### src/rtl/dragonfang_floating_point_pkg.sv
// rtl/dragonfang_floating_point_pkg.sv - shared types for the floating-point comparison and mask packing path
//
// Contents:
//   MASK_WORD_WIDTH   width of one vector mask register write word
//   MASK_INDEX_WIDTH  width of a bit position inside a word, able to hold MASK_WORD_WIDTH itself
//   bit_mode_t        element width selector shared with the comparison unit (2'b11 is not a legal mode)
//   packer_state_t    mask packer control states
//   is_legal_bit_mode helper that rejects unsupported bit_mode encodings
package dragonfang_floating_point_pkg;

    localparam int MASK_WORD_WIDTH  = 64;
    localparam int MASK_INDEX_WIDTH = $clog2(MASK_WORD_WIDTH + 1);

    typedef enum logic [1:0] {
        BIT_MODE_DISABLED  = 2'b00,
        ENABLED_32BIT_MODE = 2'b01,
        ENABLED_64BIT_MODE = 2'b10
    } bit_mode_t;

    typedef enum logic [1:0] {
        IDLE       = 2'b00,
        ACCUMULATE = 2'b01,
        EMIT       = 2'b10
    } packer_state_t;

    function automatic logic is_legal_bit_mode(input bit_mode_t mode);
        return (mode == ENABLED_32BIT_MODE) || (mode == ENABLED_64BIT_MODE);
    endfunction

endpackage

### src/rtl/vector_mask_packing_unit.sv
// rtl/vector_mask_packing_unit.sv - packs per-element compare results into 64-bit vector mask words
//
// Ports:
//   clock, reset            rising-edge clock, synchronous active-high reset
//   start, vector_length,   begin one instruction (sampled in IDLE only); length and mode are latched
//   bit_mode
//   result_valid/_ready,    compare result beats; bit0 (64-bit mode) or bits[1:0] (32-bit mode) are used
//   result
//   mask_valid/_ready,      packed mask words, bit i = element 64*word+i; mask_last marks the final word
//   mask, mask_last
//   busy                    high whenever an instruction is in flight
//   done                    one-cycle completion pulse
//   active_count            number of set mask bits of the last instruction
//                           (present only when VECTOR_MASK_POPCOUNT_EN is defined)
module vector_mask_packing_unit
    import dragonfang_floating_point_pkg::*;
#(
    parameter int MAX_VL   = 256,
    parameter int VL_WIDTH = $clog2(MAX_VL + 1)
) (
    input  logic                       clock,
    input  logic                       reset,
    input  logic                       start,
    input  logic [VL_WIDTH-1:0]        vector_length,
    input  bit_mode_t                  bit_mode,
    input  logic                       result_valid,
    output logic                       result_ready,
    input  logic [MASK_WORD_WIDTH-1:0] result,
    output logic                       mask_valid,
    input  logic                       mask_ready,
    output logic [MASK_WORD_WIDTH-1:0] mask,
    output logic                       mask_last,
    output logic                       busy,
    output logic                       done
`ifdef VECTOR_MASK_POPCOUNT_EN
    ,
    output logic [VL_WIDTH-1:0]        active_count
`endif
);

    packer_state_t               state_q, state_d;
    logic [MASK_WORD_WIDTH-1:0]  word_q, word_d;
    logic [MASK_INDEX_WIDTH-1:0] bit_index_q, bit_index_d;
    logic [VL_WIDTH-1:0]         elements_left_q, elements_left_d;
    bit_mode_t                   mode_q, mode_d;
    logic                        last_q, last_d;
    logic                        done_q, done_d;
`ifdef VECTOR_MASK_POPCOUNT_EN
    logic [VL_WIDTH-1:0]         count_q, count_d;
`endif

    logic                        start_ok;
    logic                        beat_fire;
    logic [1:0]                  beat_k;
    logic [1:0]                  beat_bits;
    logic [MASK_INDEX_WIDTH-1:0] bit_index_inc;
    logic [VL_WIDTH-1:0]         elements_left_dec;
    logic                        word_full;
    logic                        elems_done;

    // Only the low two bits of the compare result carry element data.
    logic unused_result_bits;
    assign unused_result_bits = ^result[MASK_WORD_WIDTH-1:2];

    // ORs k result bits into the word at idx; positions at and above idx are
    // always clear because the word is zeroed before each fill.
    function automatic logic [MASK_WORD_WIDTH-1:0] insert_bits(
        input logic [MASK_WORD_WIDTH-1:0]  word,
        input logic [MASK_INDEX_WIDTH-1:0] idx,
        input logic [1:0]                  bits,
        input logic [1:0]                  k
    );
        logic [MASK_WORD_WIDTH-1:0] field;
        field = {{(MASK_WORD_WIDTH-2){1'b0}}, bits & ((k == 2'd2) ? 2'b11 : 2'b01)};
        return word | (field << idx);
    endfunction

    assign start_ok  = start && is_legal_bit_mode(bit_mode) && (vector_length != '0);
    assign beat_fire = (state_q == ACCUMULATE) && result_valid;

    // A lone trailing element in 32-bit mode consumes only bit0 of its beat.
    assign beat_k    = ((mode_q == ENABLED_32BIT_MODE) && (elements_left_q != VL_WIDTH'(1))) ? 2'd2 : 2'd1;
    assign beat_bits = {(beat_k == 2'd2) & result[1], result[0]};

    assign bit_index_inc     = bit_index_q + MASK_INDEX_WIDTH'(beat_k);
    assign elements_left_dec = elements_left_q - VL_WIDTH'(beat_k);
    assign word_full         = (bit_index_inc == MASK_INDEX_WIDTH'(MASK_WORD_WIDTH));
    assign elems_done        = (elements_left_dec == '0);

    always_ff @(posedge clock) begin
        if (reset) begin
            state_q         <= IDLE;
            word_q          <= '0;
            bit_index_q     <= '0;
            elements_left_q <= '0;
            mode_q          <= BIT_MODE_DISABLED;
            last_q          <= 1'b0;
            done_q          <= 1'b0;
`ifdef VECTOR_MASK_POPCOUNT_EN
            count_q         <= '0;
`endif
        end else begin
            state_q         <= state_d;
            word_q          <= word_d;
            bit_index_q     <= bit_index_d;
            elements_left_q <= elements_left_d;
            mode_q          <= mode_d;
            last_q          <= last_d;
            done_q          <= done_d;
`ifdef VECTOR_MASK_POPCOUNT_EN
            count_q         <= count_d;
`endif
        end
    end

    always_comb begin
        state_d = state_q;
        case (state_q)
            IDLE: begin
                if (start_ok) begin
                    state_d = ACCUMULATE;
                end
            end
            ACCUMULATE: begin
                if (beat_fire && (word_full || elems_done)) begin
                    state_d = EMIT;
                end
            end
            EMIT: begin
                if (mask_ready) begin
                    state_d = last_q ? IDLE : ACCUMULATE;
                end
            end
            default: state_d = IDLE;
        endcase
    end

    always_comb begin
        word_d          = word_q;
        bit_index_d     = bit_index_q;
        elements_left_d = elements_left_q;
        mode_d          = mode_q;
        last_d          = last_q;
        done_d          = 1'b0;
`ifdef VECTOR_MASK_POPCOUNT_EN
        count_d         = count_q;
`endif
        case (state_q)
            IDLE: begin
                if (start) begin
`ifdef VECTOR_MASK_POPCOUNT_EN
                    count_d = '0;
`endif
                    if (start_ok) begin
                        mode_d          = bit_mode;
                        elements_left_d = vector_length;
                        word_d          = '0;
                        bit_index_d     = '0;
                        last_d          = 1'b0;
                    end else begin
                        // Empty or unsupported request completes immediately.
                        done_d = 1'b1;
                    end
                end
            end
            ACCUMULATE: begin
                if (beat_fire) begin
                    word_d          = insert_bits(word_q, bit_index_q, beat_bits, beat_k);
                    bit_index_d     = bit_index_inc;
                    elements_left_d = elements_left_dec;
                    last_d          = elems_done;
`ifdef VECTOR_MASK_POPCOUNT_EN
                    count_d         = count_q + VL_WIDTH'(beat_bits[0]) + VL_WIDTH'(beat_bits[1]);
`endif
                end
            end
            EMIT: begin
                if (mask_ready) begin
                    if (last_q) begin
                        done_d = 1'b1;
                    end else begin
                        word_d      = '0;
                        bit_index_d = '0;
                    end
                end
            end
            default: begin
                done_d = 1'b0;
            end
        endcase
    end

    always_comb begin
        result_ready = (state_q == ACCUMULATE);
        mask_valid   = (state_q == EMIT);
        mask         = (state_q == EMIT) ? word_q : '0;
        mask_last    = (state_q == EMIT) && last_q;
        busy         = (state_q != IDLE);
        done         = done_q;
    end

`ifdef VECTOR_MASK_POPCOUNT_EN
    assign active_count = count_q;
`endif

endmodule

### config.mk
export PLATFORM = ihp-sg13g2
export DESIGN_NAME = vector_mask_packing_unit
export DESIGN_NICKNAME = d
export VERILOG_FILES = /design/src/rtl/dragonfang_floating_point_pkg.sv /design/src/rtl/vector_mask_packing_unit.sv
export SDC_FILE = /design/constraint.sdc
export NUM_CORES = 1
export LEC_CHECK = 0
export BUFFER_PORTS_ARGS = -buffer_cell sg13g2_buf_2
export CORE_MARGIN = 20
export CORE_UTILIZATION = 57
export DETAILED_ROUTE_END_ITERATION = 7
export PLACE_DENSITY = 0.91
export SYNTH_ARGS = -nofsm -noshare
export SYNTH_HDL_FRONTEND = slang
export SYNTH_SLANG_ARGS = --single-unit
### constraint.sdc
create_clock -name clock -period 2.9 [get_ports clock]
set_input_delay 0.29 -clock clock [delete_from_list [all_inputs] [get_ports clock]]
set_output_delay 0.29 -clock clock [all_outputs]
set_load 0.01 [all_outputs]
==> flow_metrics.py, run 1 <==
metrics = {
    "status": {
        "status": "complete, but fails checks",
        "failed_checks": "max-fanout violations",
    },
    "worst_setup_path": {
        "reg2reg_slack_ns": 0.86,
        "rr_endpoint": "word_q[30]$_SDFFE_PP0P_",
        "cp-end-kind": "flop",
        "crit_path_max_fanout": 8,
        "r2r_cells": 9,
        "r2r_start": "state_q[1]$_SDFFE_PP0P_",
        "cp-start-kind": "flop",
        "criticalPathCategory": "reg2reg",
        "worstPathArrival_ns": 2.26,
        "cp.required_ns": 3.12,
    },
    "sta": {
        "fmax_mhz": 490,
        "drv_slew": 0,
        "tns_ns": 0,
        "drv_fanout": 1,
        "relSlewSlack_pct": 74.5,
        "setup_viol": 0,
        "tightest_slew_ns": 0.639,
        "period_share_pct": 70.4,
        "final-hold-violation-count": 0,
        "skew_ns": 0.00483,
        "rsz0062_at_grt": "no",
        "min_period_ns": 2.04,
    },
    "route": {
        "via_per_inst": 5.79,
        "drcViolationCount": 0,
        "dr.pass1.iters": 4,
        "first_iter_violations": 238,
        "wl_um": 17400,
        "wire_per_inst_um": 24.2,
        "ant_nets": 0,
        "num_vias": 4163,
    },
    "layout": {
        "fin_area_sq_um": 10000,
        "n_antenna_cell": 0,
        "fillers": 631,
        "layout.nets": 791,
        "seqCellArea_sq_um": 4210,
        "drive_gt1_share_pct": 17.1,
        "fin_cells": 719,
        "area_delta_synth_final_pct": 20.9,
        "multi_input_area_sq_um": 3590,
    },
    "synthesis": {
        "synth-simple-area-share_pct": 27.4,
        "seq_area_frac_synth_pct": 50.8,
        "synth_compound_area_share_pct": 13.9,
        "muxShareOfSynthArea_pct": 0.656,
        "synth_area_sq_um": 8300,
        "synth_xor_xnor_area_share_pct": 1.40,
        "synthCells": 526,
        "synth_comb_area_leader": "simple AND/OR/NAND/NOR gates",
        "synth.distinct_cells": 34,
        "yosysWarnings": 1,
        "synth-seq-cells": 86,
        "avgSynthCellArea_sq_um": 15.8,
        "synth-main-ff-cell": "dfrbpq_1",
    },
    "hold_path": {
        "hp-class": "in2reg",
        "holdPathEnd": "done$_SDFF_PP0_",
        "hold_start": "reset",
        "hold_path_depth": 2,
    },
    "floorplanning": {
        "coreArea_sq_um": 14100,
        "fp-row-count": 31,
        "die_y_um": 161,
        "top_level_ports": 149,
        "nWellTaps": 0,
        "fp.dieW_um": 161,
        "dieArea_sq_um": 25800,
        "start_util_pct": 58.8,
    },
    "pwr": {
        "fin_total_pwr_mw": 2.59,
        "ir_worst_vdd_uv": 5340,
        "powerDensity_nw_per_um2": 258,
        "leakage_nw": 314,
    },
    "clock_network": {
        "cts_resized": 0,
        "cts_max_level": 4,
        "clkTransAtPathRegs_ns": 0.03,
        "worstSkewPairLatency_ns": 0.34,
        "cts_sinks": 86,
        "cts_tree": "done",
        "clockBufferDepth": 2,
        "cts_buffers": 17,
        "cts_setup_buffers": 0,
        "cts_hold_buf": 0,
        "root_buffer": "buf_4",
    },
    "grt": {
        "antenna_found_initial": 0,
        "grt_pass1_wl_um": 27100,
        "grt_usage_pct": 9.13,
        "gr-total-overflow": 0,
        "grt_max_degree": 17,
        "grt_pass1_vias": 4151,
    },
    "place": {
        "io_buffers": 86,
        "dpl.hpwl_um": 13400,
        "dp_cells": 692,
        "place_congestion": 0.544,
        "placed_area_sq_um": 9590,
    },
    "run": {
        "maxCapViolCount": 0,
    },
}
==> layer usage <==
metal | global-route usage, % | routed length (um) | vias to the layer above
Metal1 | - | - | 2137
Metal2 | 23.9 | 9260 | 1884
Metal3 | 13.7 | 7430 | 142
Metal4 | 0.211 | 697 | 0
Metal5 | 0 | 0 | -
==> flip-flops by register name (all words and copies together), names as in the netlist <==
| register | flops |
|---|---|
| word_q | 64 |
| elements_left_q | 9 |
| bit_index_q | 7 |
| mode_q | 2 |
| state_q | 2 |
| done | 1 |
| last_q | 1 |
==> through the flow <==
| stage | hold WS, ns | setup slack, ns | utilization [%] |
|---|---|---|---|
| final | 0.121 | 0.860 | 71.1 |
| after global routing | 0.104 | 0.677 | 71.1 |
| after CTS | 0.105 | 0.882 | 71.1 |
| after detailed placement | 0.274 | 0.800 | 67.9 |
| after global placement | 0.271 | 0.826 | 67.9 |
| after floorplan | 0.261 | 1.53 | - |
==> area by class of cell <==
class	count	share of cell area, %
clock buffers	17	3.91
clock inverters	10	0.542
inverters	21	1.14
multi-input cells	377	35.8
flip-flops and latches	86	42.0
tie cells	86	6.22
repair buffers	122	10.4
==> kinds of logic (layout without fill, tap and decap cells) <==
| kind of cell | count (synthesis) | in the layout |
|---|---|---|
| other | 1 | 86 |
| buffers and inverters | 62 | 170 |
| AOI/OAI and AO/OA | 120 | 120 |
| DFF | 86 | 86 |
| muxes | 3 | 3 |
| and+or+nand+nor | 246 | 246 |
| xor gates and xnor gates | 8 | 8 |
==> where the power goes <==
part           switching, mW  total, mW  internal [mW]
sequential            0.0139       1.64           1.63
combinational          0.136      0.200         0.0639
clock                  0.316      0.742          0.426
==> worst max-delay path, cell delays in order (launching register included) <==
cell	delay (ns)
dfrbpq_1	0.18
buf_1	0.14
nand3b_1	0.13
nand3_1	0.08
nand4_1	0.43
o21ai_1	0.38
buf_1	0.20
buf_1	0.17
buf_1	0.15
nor2_1	0.06
==> how the worst max path moves through the flow <==
stage                                  from  slack [ns]                 endpoint  depth (start not counted)
finish              state_q[1]$_SDFFE_PP0P_        0.86  word_q[30]$_SDFFE_PP0P_                          9
global route        state_q[1]$_SDFFE_PP0P_        0.68  word_q[27]$_SDFFE_PP0P_                          9
CTS                 state_q[1]$_SDFFE_PP0P_        0.88  word_q[30]$_SDFFE_PP0P_                          9
detailed placement              bit_mode[0]        0.80  word_q[27]$_SDFFE_PP0P_                          9
global placement                bit_mode[0]        0.83  word_q[26]$_SDFFE_PP0P_                          9
floorplan                       bit_mode[0]        1.53  word_q[41]$_SDFFE_PP0P_                          7
==> Yosys cell counts, types with 2 or more instances <==
| master | number | area share [%] |
|---|---|---|
| xnor2_1 | 6 | 1.0 |
| buf_8 | 2 | 0.57 |
| buf_2 | 7 | 0.77 |
| dfrbpq_1 | 86 | 51 |
| nor2_2 | 7 | 0.92 |
| a21oi_1 | 80 | 8.7 |
| a21o_1 | 7 | 1.1 |
| a22oi_1 | 8 | 1.0 |
| nand2b_1 | 7 | 0.77 |
| and2_1 | 71 | 7.8 |
| nand2_1 | 15 | 1.3 |
| or3_1 | 2 | 0.31 |
| mux2_1 | 3 | 0.66 |
| buf_4 | 4 | 0.70 |
| inv_1 | 21 | 1.4 |
| buf_1 | 28 | 2.4 |
| o21ai_1 | 21 | 2.3 |
| and3_1 | 3 | 0.46 |
| nor3_1 | 8 | 0.87 |
| xor2_1 | 2 | 0.35 |
| nor2b_1 | 5 | 0.55 |
| nor4_1 | 8 | 1.0 |
| nor2_1 | 85 | 7.4 |
| nand3_1 | 7 | 0.77 |
| a221oi_1 | 3 | 0.52 |
| nand3b_1 | 2 | 0.31 |
| nor3_2 | 2 | 0.39 |
| nor4_2 | 8 | 2.1 |
| nand4_1 | 8 | 1.0 |
| and4_1 | 6 | 1.0 |
==> cells in the final DEF (no fill, tap or decap) <==
cell / Yosys / final
xnor2_1: 6 / 6
nand2_1: 15 / 15
nand4_1: 8 / 8
tiehi: 1 / 86
nand3b_1: 2 / 2
buf_4: 4 / 1
nand3_1: 7 / 7
inv_1: 21 / 31
and4_1: 6 / 6
buf_1: 28 / 35
nor2b_1: 5 / 5
buf_8: 2 / 16
a21o_1: 7 / 7
nand2b_1: 7 / 7
and2_1: 71 / 71
or4_1: 1 / 1
a22oi_1: 8 / 8
nor2_2: 7 / 7
o21ai_1: 21 / 21
buf_2: 7 / 87
xor2_1: 2 / 2
and3_1: 3 / 3
nor4_2: 8 / 8
mux2_1: 3 / 3
nand2_2: 1 / 1
or3_1: 2 / 2
nor2_1: 85 / 85
nor3_1: 8 / 8
nor3_2: 2 / 2
nor4_1: 8 / 8
a21o_2: 1 / 1
a221oi_1: 3 / 3
dfrbpq_1: 86 / 86
a21oi_1: 80 / 80
(Power assumes the default switching activity.)
==> run 2: changes to the inputs <==
Settings changed: CORE_UTILIZATION 57 to 53, PLACE_DENSITY 0.91 to 0.85.
Clock period 2.9 ns to 2 ns, I/O delays scaled along.
==> run 2 against run 1 <==
The flow still finishes with violations (max-fanout violations). First-iteration DRC count down 11%. Power rose by 45%. Wire length is 0.56% higher. Cell count grew 1.5%. Fmax rose by 21%. Via count up 1.3%. Core utilization shrank 3.7 points. Die area up 5.6%. Sequential cell count did not move. Final area grew 1.4%. Clock skew up 0.0040 ns. Critical path type unchanged. Largest power group unchanged. Highest routed layer is now Metal5.
==> flow_metrics.py, run 2 (synthesized netlist as in run 1, its figures left out) <==
metrics = {
    "clock_network": {
        "cts_hold_buf": 0,
        "cts_buffers": 17,
        "clockBufferDepth": 2,
        "clkTransAtPathRegs_ns": 0.04,
        "root_buffer": "buf_4",
        "cts_setup_buffers": 0,
        "cts_sinks": 86,
        "cts_tree": "done",
        "worstSkewPairLatency_ns": 0.34,
        "cts_resized": 0,
        "cts_max_level": 4,
    },
    "sta": {
        "skew_ns": 0.00882,
        "tns_ns": 0,
        "final-hold-violation-count": 0,
        "period_share_pct": 84.5,
        "setup_slack_ns": 0.311,
        "rsz0062_at_grt": "no",
        "fmax_mhz": 592,
        "relSlewSlack_pct": 76.6,
        "tightest_slew_ns": 0.587,
        "setup_viol": 0,
        "min_period_ns": 1.69,
        "drv_fanout": 1,
        "drv_slew": 0,
    },
    "pwr": {
        "ir_worst_vdd_uv": 6740,
        "leakage_nw": 358,
        "powerDensity_nw_per_um2": 370,
    },
    "layout": {
        "fillers": 765,
        "seqCellArea_sq_um": 4210,
        "n_antenna_cell": 0,
        "regMostFlops": "word_q",
        "final_cell_mix": "91 x buf_2, 86 x dfrbpq_1, 86 x tiehi",
        "layout_commonest_cell": "buf_2",
        "fin_cells": 730,
        "drive_gt1_share_pct": 17.8,
        "largestRegisters": "word_q (64), elements_left_q (9), bit_index_q (7)",
        "layout.nets": 802,
        "largest_register_ffs": 64,
        "area_delta_synth_final_pct": 22.5,
        "fin_area_sq_um": 10200,
        "multi_input_area_sq_um": 3590,
    },
    "place": {
        "dpl.hpwl_um": 13600,
        "dp_cells": 703,
        "place_ws_ns": 0.322,
        "io_buffers": 86,
        "placed_area_sq_um": 9730,
        "place_congestion": 0.527,
    },
    "floorplanning": {
        "die_y_um": 165,
        "fp.dieW_um": 165,
        "top_level_ports": 149,
        "coreArea_sq_um": 15100,
        "fp-row-count": 32,
        "dieArea_sq_um": 27300,
        "nWellTaps": 0,
        "start_util_pct": 55.0,
    },
    "grt": {
        "gr-total-overflow": 0,
        "grt_pass1_wl_um": 27100,
        "grt_pass1_vias": 4154,
        "grt_usage_pct": 8.73,
        "grt_max_degree": 17,
        "antenna_found_initial": 0,
    },
    "route": {
        "wire_per_inst_um": 23.9,
        "wl_um": 17500,
        "via_per_inst": 5.78,
        "num_vias": 4219,
        "drcViolationCount": 0,
        "first_iter_violations": 213,
        "ant_nets": 0,
        "dr.pass1.iters": 4,
    },
    "run": {
        "maxCapViolCount": 0,
    },
    "worst_setup_path": {
        "critPathLaunch": "elements_left_q[1]$_SDFFE_PP0P_",
        "rr_endpoint": "word_q[1]$_SDFFE_PP0P_",
        "crit_buf_inv": 0,
        "crit_slowest_cell": "nor4_2",
        "criticalPathCategory": "reg2reg",
        "cp_cell_sequence": "nor2_1 > nand4_1 > a21oi_1 > nor4_2 > a21oi_1 > nor2_1",
        "reg2reg_slack_ns": 0.31,
        "crit_end": "word_q[1]$_SDFFE_PP0P_",
        "cp-start-kind": "flop",
        "path_delay_family": "simple AND/OR/NAND/NOR gates",
        "crit_path_max_fanout": 8,
        "critical-path-max-stage-delay_ns": 0.54,
        "cp.depth": 6,
        "cp.required_ns": 2.21,
        "worstPathArrival_ns": 1.90,
        "r2r_start": "elements_left_q[1]$_SDFFE_PP0P_",
        "cp-end-kind": "flop",
        "r2r_cells": 6,
    },
    "hold_path": {
        "hold_path_depth": 2,
        "hp-class": "in2reg",
    },
    "status": {
        "status": "complete, but fails checks",
        "failed_checks": "max-fanout violations",
    },
}
-- run 2: changes by cell type in the layout (fill, tap and decap cells not counted), sizes merged --
cell,change
buf,+11
-- run 2: area by class of cell --
type	count	area share, %
Clock inverter	10	0.535
Multi-Input combinational cell	377	35.3
Sequential cell	86	41.4
Clock buffer	17	3.85
Tie cell	86	6.14
Timing Repair Buffer	133	11.6
Inverter	21	1.12
-- run 2: layer usage --
metal / track usage (%) / routed length [um] / vias to the layer above
Metal1: - / - / 2158
Metal2: 22.9 / 9350 / 1903
Metal3: 13.1 / 7370 / 151
Metal4: 0.101 / 743 / 7
Metal5: 0 / 14 / -
-- run 2: metrics by stage --
stage	hold WS (ns)	total power, mW	util [%]
detailed placement	0.275	2.70	64.4
floorplan	0.261	2.62	-
CTS	0.0292	3.76	67.4
global placement	0.271	2.68	64.4
finish	0.0366	3.76	67.4
global route	0.0217	3.87	67.4
-- run 2: report_power, final --
group | internal [mW] | switching, mW
Combinational | 0.0978 | 0.203
Sequential | 2.36 | 0.0198
Clock | 0.618 | 0.457
Total | 3.08 | 0.680
-- run 2: worst min path at each step --
stage               slack (ns)                     from                 endpoint
floorplan                 0.26   word_q[0]$_SDFFE_PP0P_   word_q[0]$_SDFFE_PP0P_
global placement          0.27  word_q[35]$_SDFFE_PP0P_  word_q[35]$_SDFFE_PP0P_
detailed placement        0.27  word_q[44]$_SDFFE_PP0P_  word_q[44]$_SDFFE_PP0P_
CTS                       0.03                    reset  state_q[0]$_SDFFE_PP0P_
global route              0.02                    reset          done$_SDFF_PP0_
finish                    0.04                    reset  state_q[0]$_SDFFE_PP0P_
==> run 3: changes to the inputs <==
Settings changed: ABC_AREA from default to 1, PLACE_DENSITY 0.85 to 0.86.
Clock period 2 ns to 1.7 ns, I/O delays scaled along.
==> run 3 against run 2 <==
The flow still finishes with violations (max-fanout violations). Clock power rose by 17%. Sequential cell count is the same. Worst hold slack worse by 0.0062 ns. Largest cell class unchanged. Clock-buffer cell count did not move. Sequential share of layout area is 0.56 points higher.
==> flow_metrics.py, run 3 <==
metrics = {
    "status": {
        "status": "complete, but fails checks",
        "failed_checks": "max-fanout violations",
    },
    "grt": {
        "grt_max_degree": 17,
        "grt_pass1_wl_um": 26000,
        "gr-total-overflow": 0,
        "antenna_found_initial": 0,
        "grt_pass1_vias": 4080,
        "grt_usage_pct": 8.57,
    },
    "sta": {
        "setup_slack_ns": 0.0258,
        "period_share_pct": 98.5,
        "skew_ns": 0.00668,
        "drv_fanout": 1,
        "min_period_ns": 1.67,
        "final-hold-violation-count": 0,
        "setup_viol": 0,
        "drv_slew": 0,
        "tightest_slew_ns": 0.327,
        "relSlewSlack_pct": 86.9,
        "fmax_mhz": 597,
        "tns_ns": 0,
    },
    "place": {
        "place_congestion": 0.524,
        "place_ws_ns": 0.121,
        "io_buffers": 86,
        "dpl.hpwl_um": 13200,
    },
    "synthesis": {
        "synth-main-ff-cell": "dfrbpq_1",
        "avgSynthCellArea_sq_um": 14.8,
        "synth_top_area_share_pct": 52.5,
        "synthTopCellsByArea": "dfrbpq_1 53%, nor2_1 11%, a21oi_1 9.3%, nor2b_1 6.0%, nand2_1 3.6%",
        "seq_area_frac_synth_pct": 52.5,
        "synthCells": 543,
        "yosysWarnings": 1,
        "synth_most_common_cell": "nor2_1",
        "synth-seq-cells": 86,
        "synthTopCellsByCount": "123 x nor2_1, 86 x dfrbpq_1, 82 x a21oi_1",
        "synth_area_sq_um": 8020,
        "yosysTopAreaCell": "dfrbpq_1",
        "synth.distinct_cells": 32,
    },
    "route": {
        "wl_metal2_um": 9340,
        "num_vias": 4110,
        "ant_nets": 0,
        "wl_metal3_um": 6450,
        "wl_um": 16600,
        "wire_per_inst_um": 21.7,
        "dr.pass1.iters": 4,
        "via_per_inst": 5.36,
        "first_iter_violations": 287,
        "drcViolationCount": 0,
        "wl_metal4_um": 840,
    },
    "floorplanning": {
        "nWellTaps": 0,
        "start_util_pct": 55.9,
        "fp-row-count": 31,
        "dieArea_sq_um": 26600,
        "fp.dieW_um": 163,
        "die_y_um": 163,
        "top_level_ports": 149,
        "coreArea_sq_um": 14300,
    },
    "layout": {
        "seqCellArea_sq_um": 4220,
        "drive_gt1_share_pct": 19.0,
        "multi_input_area_sq_um": 3330,
        "largestRegisters": "word_q (64), elements_left_q (9), bit_index_q (7)",
        "n_antenna_cell": 0,
        "layout.nets": 839,
        "fillers": 706,
        "largest_register_ffs": 64,
        "regMostFlops": "word_q",
        "final_cell_mix": "121 x nor2_1, 97 x buf_2, 86 x tiehi",
        "layout_commonest_cell": "nor2_1",
        "area_delta_synth_final_pct": 25.4,
        "fin_util_pct": 70.1,
    },
    "clock_network": {
        "cts_buffers": 17,
        "clkTransAtPathRegs_ns": 0.04,
        "cts_tree": "done",
        "root_buffer": "buf_4",
        "cts_max_level": 4,
        "cts_hold_buf": 0,
        "cts_sinks": 86,
        "clockBufferDepth": 2,
        "worstSkewPairLatency_ns": 0.34,
    },
    "worst_setup_path": {
        "cp.required_ns": 1.91,
        "cp-end-kind": "flop",
        "criticalPathCategory": "reg2reg",
        "worstPathArrival_ns": 1.88,
        "cp-start-kind": "flop",
        "crit_path_max_fanout": 4,
    },
    "pwr": {
        "powerDensity_nw_per_um2": 442,
        "leakage_nw": 316,
        "ir_worst_vdd_uv": 6810,
    },
    "hold_path": {
        "hp-class": "in2reg",
    },
    "run": {
        "maxCapViolCount": 0,
    },
}
-- run 3: cell families after synthesis --
family,Yosys count,share of synthesized area [%]
AO/OA/AOI/OAI,104,12.2
XOR/XNOR,4,0.724
buffers and inverters,71,5.88
flip-flops,86,52.5
other,1,0.0905
AND/OR/NAND/NOR,277,28.5
-- run 3: layout make-up --
class	count	area share (%)
flip-flops and latches	86	42.0
multi-input cells	385	33.1
repair buffers	137	11.7
tie cells	86	6.21
clock buffers	17	3.90
inverters	46	2.53
clock inverters	10	0.541
-- run 3: where the power goes --
| part | internal [mW] | total [mW] | switching, mW |
|---|---|---|---|
| combinational | 0.133 | 0.378 | 0.244 |
| sequential | 2.79 | 2.81 | 0.0225 |
| clock | 0.727 | 1.26 | 0.534 |
| total | 3.65 | 4.45 | 0.801 |
-- run 3: path summary, 6_finish.rpt --
path / cells after the start / startpoint / slack (ns) / end
min: 3 / mask_ready / 0.03 / done$_SDFF_PP0_
min reg2reg: 2 / word_q[5]$_SDFFE_PP0P_ / 0.28 / word_q[5]$_SDFFE_PP0P_
max reg2reg: 16 / elements_left_q[4]$_SDFFE_PP0P_ / 0.03 / elements_left_q[5]$_SDFFE_PP0P_
max: 16 / elements_left_q[4]$_SDFFE_PP0P_ / 0.03 / elements_left_q[5]$_SDFFE_PP0P_
-- run 3: repair_timing --
item | 4_1_cts | 5_1_grt
endpoints found under the setup margin | 1 | 26
resized for setup | 1 | 11
setup buffers | 0 | 11
pin swaps | 0 | 3
endpoints found under the hold margin | 0 | 0
-- run 3: critical path, stage by stage (launching register included) --
cell and delay (ns):
dfrbpq_2 0.22, inv_2 0.04, nand2_1 0.05, nor2_2 0.06
nand2_2 0.05, nand2_2 0.08, nand2_2 0.06, nand3_1 0.21
nor3_2 0.19, buf_1 0.12, buf_1 0.07, buf_1 0.06
buf_1 0.06, buf_1 0.07, buf_1 0.07, o21ai_1 0.06
a21oi_1 0.08
-- run 3: metal layers --
layer / vias to the layer above / global-route usage (%) / part of all wire [%]
Metal5: - / 0 / 0
Metal4: 0 / 0.138 / 5.1
Metal1: 2164 / - / -
Metal2: 1826 / 23.8 / 56
Metal3: 120 / 11.8 / 39
-- run 3: stage by stage --
stage,total power [mW],cells,instance area (sq um),hold slack (ns)
floorplan,3.07,628,8630,0.226
global placement,3.15,729,9500,0.269
detailed placement,3.17,729,9500,0.273
CTS,4.42,756,9950,0.0188
global route,4.58,767,10100,0.0143
finish,4.45,767,10100,0.0303
